[config.mk]
export PLATFORM = asap7
export DESIGN_NAME = fft_frame_streamer_flat
export DESIGN_NICKNAME = d
export VERILOG_FILES = /design/src/rtl/fft_stream_if.sv /design/src/rtl/fft_frame_streamer.sv /design/src/flat_wrapper.sv
export SDC_FILE = /design/constraint.sdc
export NUM_CORES = 1
export LEC_CHECK = 0
export BUFFER_PORTS_ARGS = -buffer_cell BUFx4_ASAP7_75t_R
export CAP_MARGIN = 20
export CORE_ASPECT_RATIO = 0.75
export CORE_MARGIN = 1.2
export CORE_UTILIZATION = 45
export CORNER = WC
export CTS_CLUSTER_SIZE = 28
export DETAILED_ROUTE_END_ITERATION = 7
export PLACE_DENSITY = 0.68
export SYNTH_ARGS = -nofsm -noshare
export SYNTH_HDL_FRONTEND = slang
export SYNTH_SLANG_ARGS = --single-unit
[constraint.sdc]
# times in ps, capacitances in fF
create_clock -name clk -period 910 [get_ports clk]
set_input_delay 91 -clock clk [delete_from_list [all_inputs] [get_ports clk]]
set_output_delay 91 -clock clk [all_outputs]
set_load 0.5 [all_outputs]
[src/rtl/fft_stream_if.sv]
// Serial complex-sample stream leaving the FFT output reader.
// The master drives one beat per valid/ready transfer, and the slave returns out_ready.
interface fft_stream_if #(
   parameter int DATA_W = 16,
   parameter int IDX_W  = 4
);
   logic [DATA_W-1:0] out_real;
   logic [DATA_W-1:0] out_imag;
   logic [IDX_W-1:0]  out_index;
   logic              out_valid;
   logic              out_ready;
   logic              out_last;

   modport master (
      output out_real, out_imag, out_index, out_valid, out_last,
      input  out_ready
   );

   modport slave (
      input  out_real, out_imag, out_index, out_valid, out_last,
      output out_ready
   );
endinterface

[src/rtl/fft_frame_streamer.sv]
// Captures a full FFT frame from the last butterfly layer in one cycle.
// It then streams the frame one complex word per handshake beat, optionally in natural order from bit-reversed slots.
module fft_frame_streamer #(
   parameter int N_POINTS    = 16,
   parameter int DATA_W      = 16,
   parameter int BIT_REVERSE = 1,
   parameter int IDX_W       = $clog2(N_POINTS)
) (
   input  logic                         clk,
   input  logic                         rst,
   input  logic                         frame_ready,
   input  logic [N_POINTS*DATA_W-1:0]   in_real_bus,
   input  logic [N_POINTS*DATA_W-1:0]   in_imag_bus,
   fft_stream_if.master                 out_bus,
   output logic                         busy,
   output logic [7:0]                   drop_count
);

   typedef enum logic [0:0] {
      IDLE   = 1'b0,
      STREAM = 1'b1
   } state_t;

   state_t                       state_r, state_s;
   logic [IDX_W-1:0]             k_r, k_s;
   logic [7:0]                   drop_count_r, drop_s;
   logic [N_POINTS*DATA_W-1:0]   buf_real_r, buf_imag_r;
   logic                         capture_s;
   logic                         fire_s;
   logic                         final_s;
   logic [IDX_W-1:0]             slot_s;
   logic [DATA_W-1:0]            buf_re_a [N_POINTS];
   logic [DATA_W-1:0]            buf_im_a [N_POINTS];

   function automatic logic [IDX_W-1:0] bitrev(input logic [IDX_W-1:0] v);
      logic [IDX_W-1:0] r;
      for (int i = 0; i < IDX_W; i++) begin
         r[i] = v[IDX_W-1-i];
      end
      return r;
   endfunction

   for (genvar g = 0; g < N_POINTS; g++) begin : g_slot
      assign buf_re_a[g] = buf_real_r[g*DATA_W +: DATA_W];
      assign buf_im_a[g] = buf_imag_r[g*DATA_W +: DATA_W];
   end

   if (BIT_REVERSE != 0) begin : g_rev
      assign slot_s = bitrev(k_r);
   end else begin : g_nat
      assign slot_s = k_r;
   end

   // Next state, beat counter, capture strobe and drop counter.
   always_comb begin
      state_s   = state_r;
      k_s       = k_r;
      drop_s    = drop_count_r;
      capture_s = 1'b0;
      fire_s    = (state_r == STREAM) && out_bus.out_ready;
      final_s   = fire_s && (k_r == IDX_W'(N_POINTS - 1));
      case (state_r)
         IDLE: begin
            if (frame_ready) begin
               capture_s = 1'b1;
               k_s       = {IDX_W{1'b0}};
               state_s   = STREAM;
            end else begin
               state_s   = IDLE;
            end
         end
         STREAM: begin
            if (final_s) begin
               // A frame arriving on the last transfer chains straight in without a bubble.
               k_s = {IDX_W{1'b0}};
               if (frame_ready) begin
                  capture_s = 1'b1;
                  state_s   = STREAM;
               end else begin
                  state_s   = IDLE;
               end
            end else begin
               if (fire_s) begin
                  k_s = k_r + IDX_W'(1);
               end else begin
                  k_s = k_r;
               end
               if (frame_ready && (drop_count_r != 8'd255)) begin
                  drop_s = drop_count_r + 8'd1;
               end else begin
                  drop_s = drop_count_r;
               end
            end
         end
         default: begin
            state_s = IDLE;
            k_s     = {IDX_W{1'b0}};
         end
      endcase
   end

   // State, counters and frame buffer registers.
   always_ff @(posedge clk) begin
      if (rst) begin
         state_r      <= IDLE;
         k_r          <= {IDX_W{1'b0}};
         drop_count_r <= 8'd0;
         buf_real_r   <= {(N_POINTS*DATA_W){1'b0}};
         buf_imag_r   <= {(N_POINTS*DATA_W){1'b0}};
      end else begin
         state_r      <= state_s;
         k_r          <= k_s;
         drop_count_r <= drop_s;
         if (capture_s) begin
            buf_real_r <= in_real_bus;
            buf_imag_r <= in_imag_bus;
         end
      end
   end

   assign out_bus.out_valid = (state_r == STREAM);
   assign out_bus.out_index = k_r;
   assign out_bus.out_last  = (state_r == STREAM) && (k_r == IDX_W'(N_POINTS - 1));
   assign out_bus.out_real  = buf_re_a[slot_s];
   assign out_bus.out_imag  = buf_im_a[slot_s];
   assign busy              = (state_r == STREAM);
   assign drop_count        = drop_count_r;

endmodule

[src/flat_wrapper.sv]
// flat-port wrapper written by rule: the top's interface ports become plain ports
module fft_frame_streamer_flat 
#(
   parameter int N_POINTS    = 16,
   parameter int DATA_W      = 16,
   parameter int BIT_REVERSE = 1,
   parameter int IDX_W       = $clog2(N_POINTS)
)
  (clk, rst, frame_ready, in_real_bus, in_imag_bus, busy, drop_count, out_bus_out_real, out_bus_out_imag, out_bus_out_index, out_bus_out_valid, out_bus_out_last, out_bus_out_ready);
  fft_stream_if #(.DATA_W(DATA_W), .IDX_W(IDX_W)) out_bus_i ();
  input  logic clk;
  input  logic rst;
  input  logic frame_ready;
  input  logic [N_POINTS*DATA_W-1:0] in_real_bus;
  input  logic [N_POINTS*DATA_W-1:0] in_imag_bus;
  output logic busy;
  output logic [7:0] drop_count;
  output wire logic [$bits(out_bus_i.out_real)-1:0] out_bus_out_real;
  output wire logic [$bits(out_bus_i.out_imag)-1:0] out_bus_out_imag;
  output wire logic [$bits(out_bus_i.out_index)-1:0] out_bus_out_index;
  output wire logic [$bits(out_bus_i.out_valid)-1:0] out_bus_out_valid;
  output wire logic [$bits(out_bus_i.out_last)-1:0] out_bus_out_last;
  input wire logic [$bits(out_bus_i.out_ready)-1:0] out_bus_out_ready;
  assign out_bus_out_real = out_bus_i.out_real;
  assign out_bus_out_imag = out_bus_i.out_imag;
  assign out_bus_out_index = out_bus_i.out_index;
  assign out_bus_out_valid = out_bus_i.out_valid;
  assign out_bus_out_last = out_bus_i.out_last;
  assign out_bus_i.out_ready = out_bus_out_ready;
  fft_frame_streamer #(.N_POINTS(N_POINTS), .DATA_W(DATA_W), .BIT_REVERSE(BIT_REVERSE), .IDX_W(IDX_W)) u_core (.clk(clk), .rst(rst), .frame_ready(frame_ready), .in_real_bus(in_real_bus), .in_imag_bus(in_imag_bus), .out_bus(out_bus_i), .busy(busy), .drop_count(drop_count));
endmodule
==> results of run 1 <==
[state kept, by name, indices dropped and copies added, names as in the netlist]
| register | cells |
|---|---|
| u_core.drop_count | 8 |
| u_core.buf_imag_r | 256 |
| u_core.busy | 1 |
| u_core.buf_real_r | 256 |
| u_core.out_bus.out_index | 4 |
[power groups by stage]
| stage | logic [W] | clock network [W] | registers [W] |
|---|---|---|---|
| 2_1_floorplan | 0.000216 | 0 | 0.000630 |
| 3_3_place_gp | 0.000246 | 0 | 0.000633 |
| 3_5_place_dp | 0.000248 | 0 | 0.000633 |
| 4_1_cts | 0.000274 | 0.000403 | 0.000617 |
| 5_1_grt | 0.000292 | 0.000419 | 0.000618 |
| 6_report | 0.000280 | 0.000401 | 0.000616 |
[what timing repair did]
action | 4_1_cts | 5_1_grt
endpoints found under the hold margin | 423 | 77
setup endpoints to repair | 0 | 0
hold buffers | 422 | 77
[cell type report]
type | instances | area (sq um)
Inverter | 156 | 6.94
Multi-Input combinational cell | 1779 | 180
Tap cell | 238 | 6.94
Fill cell | 4033 | 423
Clock inverter | 7 | 0.787
Timing Repair Buffer | 1106 | 98.3
Clock buffer | 46 | 11.5
Sequential cell | 525 | 153
[cell usage after synthesis]
cell / instances / area, sq um
NAND2x2: 1 / 0.146
AOI22x1: 8 / 1.17
AO222x2: 24 / 4.20
AO21x1: 308 / 26.9
DFFHQNx1: 525 / 153
AOI21x1: 1 / 0.117
OAI21x1: 6 / 0.700
BUFx3: 13 / 1.14
XNOR2x2: 5 / 0.802
OR5x1: 2 / 0.233
INVx1: 154 / 6.74
OR4x1: 9 / 0.919
OA31x2: 1 / 0.219
BUFx2: 755 / 55.0
BUFx6f: 25 / 3.65
OA21x2: 64 / 6.53
NAND2x1: 513 / 44.9
AO31x2: 1 / 0.233
OR3x1: 8 / 0.700
INVx2: 2 / 0.117
AND5x1: 1 / 0.117
OA211x2: 609 / 71.0
NOR3x2: 1 / 0.292
NOR2x1: 31 / 2.71
AND3x1: 9 / 0.787
AND4x1: 1 / 0.102
AO22x1: 48 / 6.30
AND2x2: 128 / 11.2
[layer usage]
metal	part of all wire, %	vias to the layer above	track usage [%]	routed length [um]
M7	0	-	0	0
M6	0	0	0	0
M5	4.1	6	2.57	452
M4	11	409	4.23	1270
M3	47	2161	24.2	5250
M2	37	16459	28.6	4150
M1	-	11373	-	-
[kinds of logic after synthesis]
family / Yosys count / share of synthesized area (%)
AOI/OAI and AO/OA: 1070 / 29.4
buffers and inverters: 949 / 16.7
xor gates and xnor gates: 5 / 0.200
and+or+nand+nor: 704 / 15.5
DFF: 525 / 38.3
[through the flow]
| step | setup slack [ps] | utilization (%) |
|---|---|---|
| detailed placement | 152 | 46.5 |
| finish | 33.9 | 52.0 |
| global route | 4.02 | 52.0 |
| global placement | 170 | 46.5 |
| CTS | 41.9 | 51.3 |
| floorplan | 402 | - |
[worst register-to-register path: cells and delay by family, from the launching register on]
kind            cells  stage delay (ps)
buf+inv             3              266
simple gates        2              152
flops               1              164
compound gates      2              173
[worst min path at each step]
stage / endpoint / start / slack, ps / cells after the start
2_1_floorplan: u_core.out_bus.out_index[2] / rst / 86 / 1
3_3_place_gp: u_core.drop_count[6] / u_core.drop_count[7] / 90 / 1
3_5_place_dp: u_core.drop_count[6] / u_core.drop_count[7] / 93 / 1
4_1_cts: u_core.buf_imag_r[192] / in_imag_bus[192] / 0.004 / 2
5_1_grt: u_core.buf_imag_r[30] / in_imag_bus[30] / 0.3 / 2
6_report: u_core.buf_real_r[223] / in_real_bus[223] / 10 / 2
==> reports/qor.yml, run 1 <==
status: "complete, no violations"
max-vdd-ir-drop_mv: 1.85
cts.path.max_buffers: 3
maxSlewViolCount: 0
layout.nets: 4113
dpl.hpwl_um: 7730
vias: 30408
clockPowerShare_pct: 30.9
reg2reg_slack_ps: 130
row_count: 95
cts_root_buf: "BUFx8"
grt_pass1_wl_um: 16100
synth_nets: 3769
yosys_warnings: 1
dp.cells: 3305
cp-start-kind: "flop"
min_period_over_period_pct: 96.3
final_common_cell: "OA211x2"
firstDrtPassIters: 4
post-route-cell-area_sq_um: 458
cp_data_arrival_time_ps: 785
syn_to_final_growth_pct: 14.5
max-slew-margin-rel_pct: 4.93
cpPeakStageDelay_ps: 164
ys_types: 28
seqPwrFrac_pct: 47.5
clkTransAtPathRegs_ps: 27
synth_seq_cells: 525
fin_crit_ps: 876
worstSetupPathType: "flop to primary output"
powerDensity_nw_per_um2: 2830
drive_gt1_share_pct: 55.3
switching_share_pct: 24.9
ant_nets: 0
cp_max_fo: 65
drv_cap: 0
finalSetupTns_ps: 0
avgViaCountPerCell: 7.88
r2r-end: "u_core.buf_imag_r[223]"
crit-reg2reg-launch: "u_core.out_bus.out_index[3]"
p_sw_w: 0.000323
setup_viol: 0
hp-class: "primary input to flop"
wire_per_inst_um: 2.89
cts_resized: 0
ys_seq_area_share_pct: 38.3
rsz0062_at_grt: "false"
clock-sinks: 525
grt_pass1_vias: 27358
die_y_um: 28.2
leakagePower_nw: 5660
path_cells: "INVx4, BUFx6f, AO21x1, AO22x1, NOR2x1, AO222x2, BUFx4"
finalWeightedCongestion: 0.573
cts_max_level: 1
path_buf_inv: 3
crit_slowest_cell: "DFFHQNx3"
cts_setup_buffers: 0
layout_common_cells: "OA211x2 (609), BUFx4 (561), DFFHQNx1 (522), BUFx2 (519), NAND2x1 (513)"
grt_max_degree: 126
critPathCaptureType: "primary output"
dieArea_sq_um: 1040
clock_latency_ps: 149
synthCells: 3253
fin_hold_ws_ps: 10.0
critical_path_required_ps: 819
core-area_sq_um: 881
cts_tree: "built"
place_area_sq_um: 409
dr.first_iter.drc_count: 927
fin_cells: 3857
finalHoldViolations: 0
cts-buffers-inserted: 29
critPathCapture: "out_bus_out_real[1]"
r2r_cells: 7
tightest_slew_ps: 304
cp-startpoint: "u_core.out_bus.out_index[3]"
grt_usage_pct: 12.2
start_util_pct: 45.4
die_x_um: 36.8
ios: 563
avgSynthCellArea_sq_um: 0.123
routed_wl_um: 11100
max_freq_mhz: 1140
synth_area_sq_um: 400
power_w: 0.00130
p_comb_share_pct: 21.6
cp_top_family: "buffers and inverters"
skew_ps: 17.2
p_int_w: 0.000969
port_buffers: 562
grt-ovfl-total: 0
remaining_drc_errors: 0
worst-path-stages: 7
diodes: 0
Note: power is estimated with default switching activity, not from simulation.
==> inputs of run 2 (changes only) <==
--- a/config.mk
+++ b/config.mk
@@ -13,7 +13,7 @@
 export CORNER = WC
 export CTS_CLUSTER_SIZE = 28
 export DETAILED_ROUTE_END_ITERATION = 7
-export PLACE_DENSITY = 0.68
+export PLACE_DENSITY = 0.72
 export SYNTH_ARGS = -nofsm -noshare
 export SYNTH_HDL_FRONTEND = slang
 export SYNTH_SLANG_ARGS = --single-unit
==> run 2 against run 1 <==
Critical path depth decreased by 1. Core utilization rose by 0.34 points. Cell area is 0.66% higher. Worst setup slack got worse by 5.4 ps. Sequential share of layout area shrank 0.22 points. Global-route usage grew 0.088 points. Critical path type unchanged. Largest cell class unchanged. Largest power group unchanged.
==> reports/qor.yml, run 2 (synthesis results as in run 1) <==
cts_tree: "built"
syn_to_final_growth_pct: 15.2
ant_nets: 0
diodes: 0
leakagePower_nw: 5710
final_common_cell: "OA211x2"
max_freq_mhz: 1130
crit-reg2reg-launch: "u_core.out_bus.out_index[3]"
cts_max_level: 1
clock-sinks: 525
rsz0062_at_grt: "false"
cp-start-kind: "flop"
start_util_pct: 45.4
grt-ovfl-total: 0
routed_wl_um: 11200
row_count: 95
reg2reg_slack_ps: 212
path_cells: "BUFx3, BUFx5, OA211x2, AO21x1, AO222x2, BUFx4"
min_path_cells: 4
dpl.hpwl_um: 7760
drive_gt1_share_pct: 55.6
clkTransAtPathRegs_ps: 26
die_x_um: 36.8
vias: 30334
cts_root_buf: "BUFx8"
wire_per_inst_um: 2.88
cp_data_arrival_time_ps: 791
clock_latency_ps: 152
grt_max_degree: 126
layout.nets: 4142
fin_crit_ps: 882
cts-buffers-inserted: 29
crit_slowest_cell: "DFFHQNx3"
multi_input_area_sq_um: 180
worstSetupPathType: "flop to primary output"
remaining_drc_errors: 0
finalWeightedCongestion: 0.591
firstDrtPassIters: 4
powerDensity_nw_per_um2: 2830
worstHoldEndpoint: "u_core.drop_count[6]"
r2r-end: "u_core.buf_real_r[194]"
setup_viol: 0
critical_path_required_ps: 819
max-vdd-ir-drop_mv: 1.42
grt_pass1_wl_um: 16100
skew_ps: 17.8
die_y_um: 28.2
fin_cells: 3886
min_period_over_period_pct: 96.9
grt_usage_pct: 12.3
drv_cap: 0
dieArea_sq_um: 1040
critPathCaptureType: "primary output"
status: "complete, no violations"
regArea_sq_um: 153
hp-class: "primary input to flop"
avgViaCountPerCell: 7.81
dp.cells: 3318
fin_hold_ws_ps: 13.9
cts.path.max_buffers: 3
maxSlewViolCount: 0
finalSetupTns_ps: 0
layout_common_cells: "OA211x2 (609), BUFx4 (561), BUFx2 (536), DFFHQNx1 (522), NAND2x1 (513)"
cp_max_fo: 57
cpPeakStageDelay_ps: 154
ios: 563
dr.first_iter.drc_count: 945
core-area_sq_um: 881
tightest_slew_ps: 298
r2r_cells: 6
min-delay-start: "rst"
max-slew-margin-rel_pct: 6.78
utilization_pct: 52.3
grt_pass1_vias: 27048
fillers: 4107
port_buffers: 562
finalHoldViolations: 0
-- run 2: worst max-delay path by stage --
stage / depth (start not counted) / startpoint / slack [ps] / end
final: 6 / u_core.out_bus.out_index[3] / 28 / out_bus_out_real[1]
after global routing: 6 / u_core.out_bus.out_index[3] / 12 / out_bus_out_real[1]
after CTS: 7 / u_core.out_bus.out_index[3] / 10 / out_bus_out_imag[1]
after detailed placement: 7 / u_core.out_bus.out_index[3] / 166 / out_bus_out_imag[1]
after global placement: 7 / u_core.out_bus.out_index[3] / 174 / out_bus_out_imag[1]
after floorplan: 7 / u_core.out_bus.out_index[2] / 402 / out_bus_out_imag[12]
-- run 2: power by group --
group	leakage (nW)	switching (W)	internal, W
clock	261	0.000198	0.000209
combinational	3980	0.000105	0.000171
sequential	1470	0.0000272	0.000589
-- run 2: routing by layer --
metal,up-vias,routed length [um],GRT usage [%]
M7,-,0,0
M6,0,0,0
M5,6,528,3.12
M4,426,1270,3.97
M3,2031,5160,23.7
M2,16440,4230,29.4
M1,11431,-,-
-- run 2: timing repair --
action,CTS,global route
hold endpoints to repair,512,3
hold buffers,511,3
setup buffers,0,1
endpoints found under the setup margin,3,19
resized for setup,1,1
-- run 2: cell type report --
cell class	instances	share of cell area (%)
repair buffers	1135	21.9
inverters	156	1.51
multi-input cells	1779	39.1
flip-flops and latches	525	33.2
clock inverters	13	0.332
well taps	238	1.51
clock buffers	40	2.40
-- run 2: stage by stage --
| stage | total power (W) | area [sq um] | setup WS, ps |
|---|---|---|---|
| 6_report | 0.00131 | 461 | 28.5 |
| 5_1_grt | 0.00134 | 461 | 12.5 |
| 2_1_floorplan | 0.000845 | 400 | 402 |
| 4_1_cts | 0.00131 | 461 | 10.1 |
| 3_3_place_gp | 0.000881 | 411 | 174 |
| 3_5_place_dp | 0.000881 | 411 | 166 |
-- run 2: critical path: cells and delay by family (launching register included) --
family	cells	cell delay, ps
buf+inv	3	206
compound gates	3	223
flops	1	154
==> inputs of run 3 (changes only) <==
--- a/config.mk
+++ b/config.mk
@@ -5,6 +5,7 @@
 export SDC_FILE = /design/constraint.sdc
 export NUM_CORES = 1
 export LEC_CHECK = 0
+export ABC_AREA = 1
 export BUFFER_PORTS_ARGS = -buffer_cell BUFx4_ASAP7_75t_R
 export CAP_MARGIN = 20
 export CORE_ASPECT_RATIO = 0.75
@@ -13,7 +14,9 @@
 export CORNER = WC
 export CTS_CLUSTER_SIZE = 28
 export DETAILED_ROUTE_END_ITERATION = 7
-export PLACE_DENSITY = 0.72
+export HOLD_SLACK_MARGIN = 12.0
+export PLACE_DENSITY = 0.71
+export SLEW_MARGIN = 15
 export SYNTH_ARGS = -nofsm -noshare
 export SYNTH_HDL_FRONTEND = slang
 export SYNTH_SLANG_ARGS = --single-unit
==> run 3 against run 2 <==
Area after synthesis grew 7.9%. Register-to-register slack lost 10 ps. First-iteration DRC count shrank 38%. Largest power group unchanged.
==> reports/qor.yml, run 3 <==
utilization_pct: 58.1
die_y_um: 29.2
busiest_layer: "M2"
cts.path.max_buffers: 3
ys_seq_area_share_pct: 35.5
die_x_um: 38.2
avgSynthCellArea_sq_um: 0.130
fin_crit_ps: 839
max-slew-margin-rel_pct: 4.92
p_int_w: 0.00101
rsz0062_at_grt: "false"
cp-start-kind: "flop"
setup_viol: 0
critical_path_required_ps: 819
powerDensity_nw_per_um2: 2540
port_buffers: 562
fillers: 4580
finalSetupTns_ps: 0
cts_max_level: 1
async_reset_ff_share_pct: 0
ant_nets: 0
grt_pass1_vias: 30374
p_comb_share_pct: 25.9
cts_resized: 0
clock_latency_ps: 148
leakagePower_nw: 6640
grt_pass1_wl_um: 17200
drv_cap: 0
worstSetupPathType: "flop to primary output"
grt_max_degree: 96
critPathCaptureType: "primary output"
routed_wl_um: 11800
min_period_over_period_pct: 92.3
start_util_pct: 45.7
synth.top_cell.area_share_pct: 35.5
dieArea_sq_um: 1110
grt-ovfl-total: 0
synth_area_sq_um: 432
core-area_sq_um: 944
synth_area_leaders: "DFFHQNx1 (35%), OAI21x1 (21%), NOR2x1 (17%)"
drive_gt1_share_pct: 46.9
m2_usage_pct: 29.9
syn_to_final_growth_pct: 27.1
skew_ps: 18.3
remaining_drc_errors: 0
max-vdd-ir-drop_mv: 1.85
cts-buffers-inserted: 29
dpl.hpwl_um: 8270
clock-sinks: 525
tightest_slew_ps: 304
use_m4_pct: 3.58
synthCells: 3317
cts_root_buf: "BUFx8"
yosys_warnings: 1
cp_max_fo: 29
layout_common_cells: "BUFx2 (915), NOR2x1 (828), OAI21x1 (776), AND2x2 (578), BUFx4 (562)"
row_count: 98
p_sw_w: 0.000374
synth_common_cells: "NOR2x1 (828), OAI21x1 (776), AND2x2 (578)"
wire_per_inst_um: 2.42
dr.first_iter.drc_count: 589
switching_share_pct: 26.9
clockPowerShare_pct: 29.1
grt.m3_usage_pct: 23.3
layout.nets: 5102
yosysTopAreaCell: "DFFHQNx1"
grt_usage_pct: 12.1
maxSlewViolCount: 0
fin_cells: 4852
ys.flop_type: "DFFHQNx1"
ios: 563
synth_nets: 3833
cp_data_arrival_time_ps: 749
synth_seq_cells: 525
clkTransAtPathRegs_ps: 27
ys_types: 23
vias: 33031
seqPwrFrac_pct: 45.0
avgViaCountPerCell: 6.81
finalHoldViolations: 0
fin_hold_ws_ps: 18.7
final_common_cell: "BUFx2"
cts_tree: "built"
dp.cells: 3914
yosysMostFrequentCell: "NOR2x1"
max_freq_mhz: 1190
hp-class: "primary input to flop"
finalWeightedCongestion: 0.588
diodes: 0
status: "complete, no violations"
firstDrtPassIters: 4
## run 3: final cells by class
type | count | area (sq um) | share of cell area [%]
inverters | 28 | 1.40 | 0.255
clock buffers | 46 | 11.8 | 2.14
multi-input cells | 2490 | 246 | 44.8
repair buffers | 1512 | 129 | 23.5
well taps | 246 | 7.17 | 1.31
clock inverters | 5 | 0.700 | 0.128
flip-flops and latches | 525 | 153 | 27.9
## run 3: worst max-delay path, stage by stage (launching register included)
cell and delay [ps]:
DFFHQNx3 170, INVx4 99, BUFx2 114, NOR2x1 40, OAI21x1 26, AOI21x1 26, NOR2x1 38, OAI21x1 24
BUFx4 43
## run 3: timing repair
action	CTS	global route
endpoints found under the hold margin	523	88
setup buffers	0	0
setup endpoints to repair	0	0
hold buffers	794	91
## run 3: stage by stage
stage	cell area, sq um	power (W)	setup WS (ps)
after detailed placement	471	0.000948	221
after global routing	549	0.00143	32.8
final	549	0.00139	70.5
after floorplan	432	0.000876	437
after CTS	541	0.00139	59.3
after global placement	471	0.000948	229
## run 3: final timing paths
| check | endpoint | slack [ps] | from | cells past startpoint |
|---|---|---|---|---|
| worst max register to register | u_core.buf_real_r[238] | 202 | u_core.out_bus.out_index[2] | 7 |
| worst max-delay path | out_bus_out_real[5] | 71 | u_core.out_bus.out_index[3] | 8 |
| worst min register to register | u_core.buf_imag_r[66] | 100 | u_core.buf_imag_r[66] | 2 |
| worst min-delay path | u_core.buf_imag_r[109] | 19 | in_imag_bus[109] | 4 |
## run 3: layer usage
layer,wire (um),part of all wire [%],up-vias
M1,-,-,13267
M7,0,0,-
M6,0,0,0
M5,431,3.7,2
M3,5470,46,1730
M4,1200,10,366
M2,4660,40,17666
## run 3: cell families after synthesis
| group | synth area share, % |
|---|---|
| and+or+nand+nor | 29.0 |
| buffers and inverters | 7.63 |
| xor gates and xnor gates | 0.223 |
| AOI/OAI and AO/OA | 27.6 |
| DFF | 35.5 |
## run 3: power by group through the flow
stage | Sequential (W) | Combinational (W) | Clock [W]
2_1_floorplan | 0.000638 | 0.000238 | 0
3_5_place_dp | 0.000644 | 0.000305 | 0
3_3_place_gp | 0.000644 | 0.000304 | 0
5_1_grt | 0.000629 | 0.000376 | 0.000424
4_1_cts | 0.000627 | 0.000352 | 0.000409
6_report | 0.000626 | 0.000360 | 0.000405
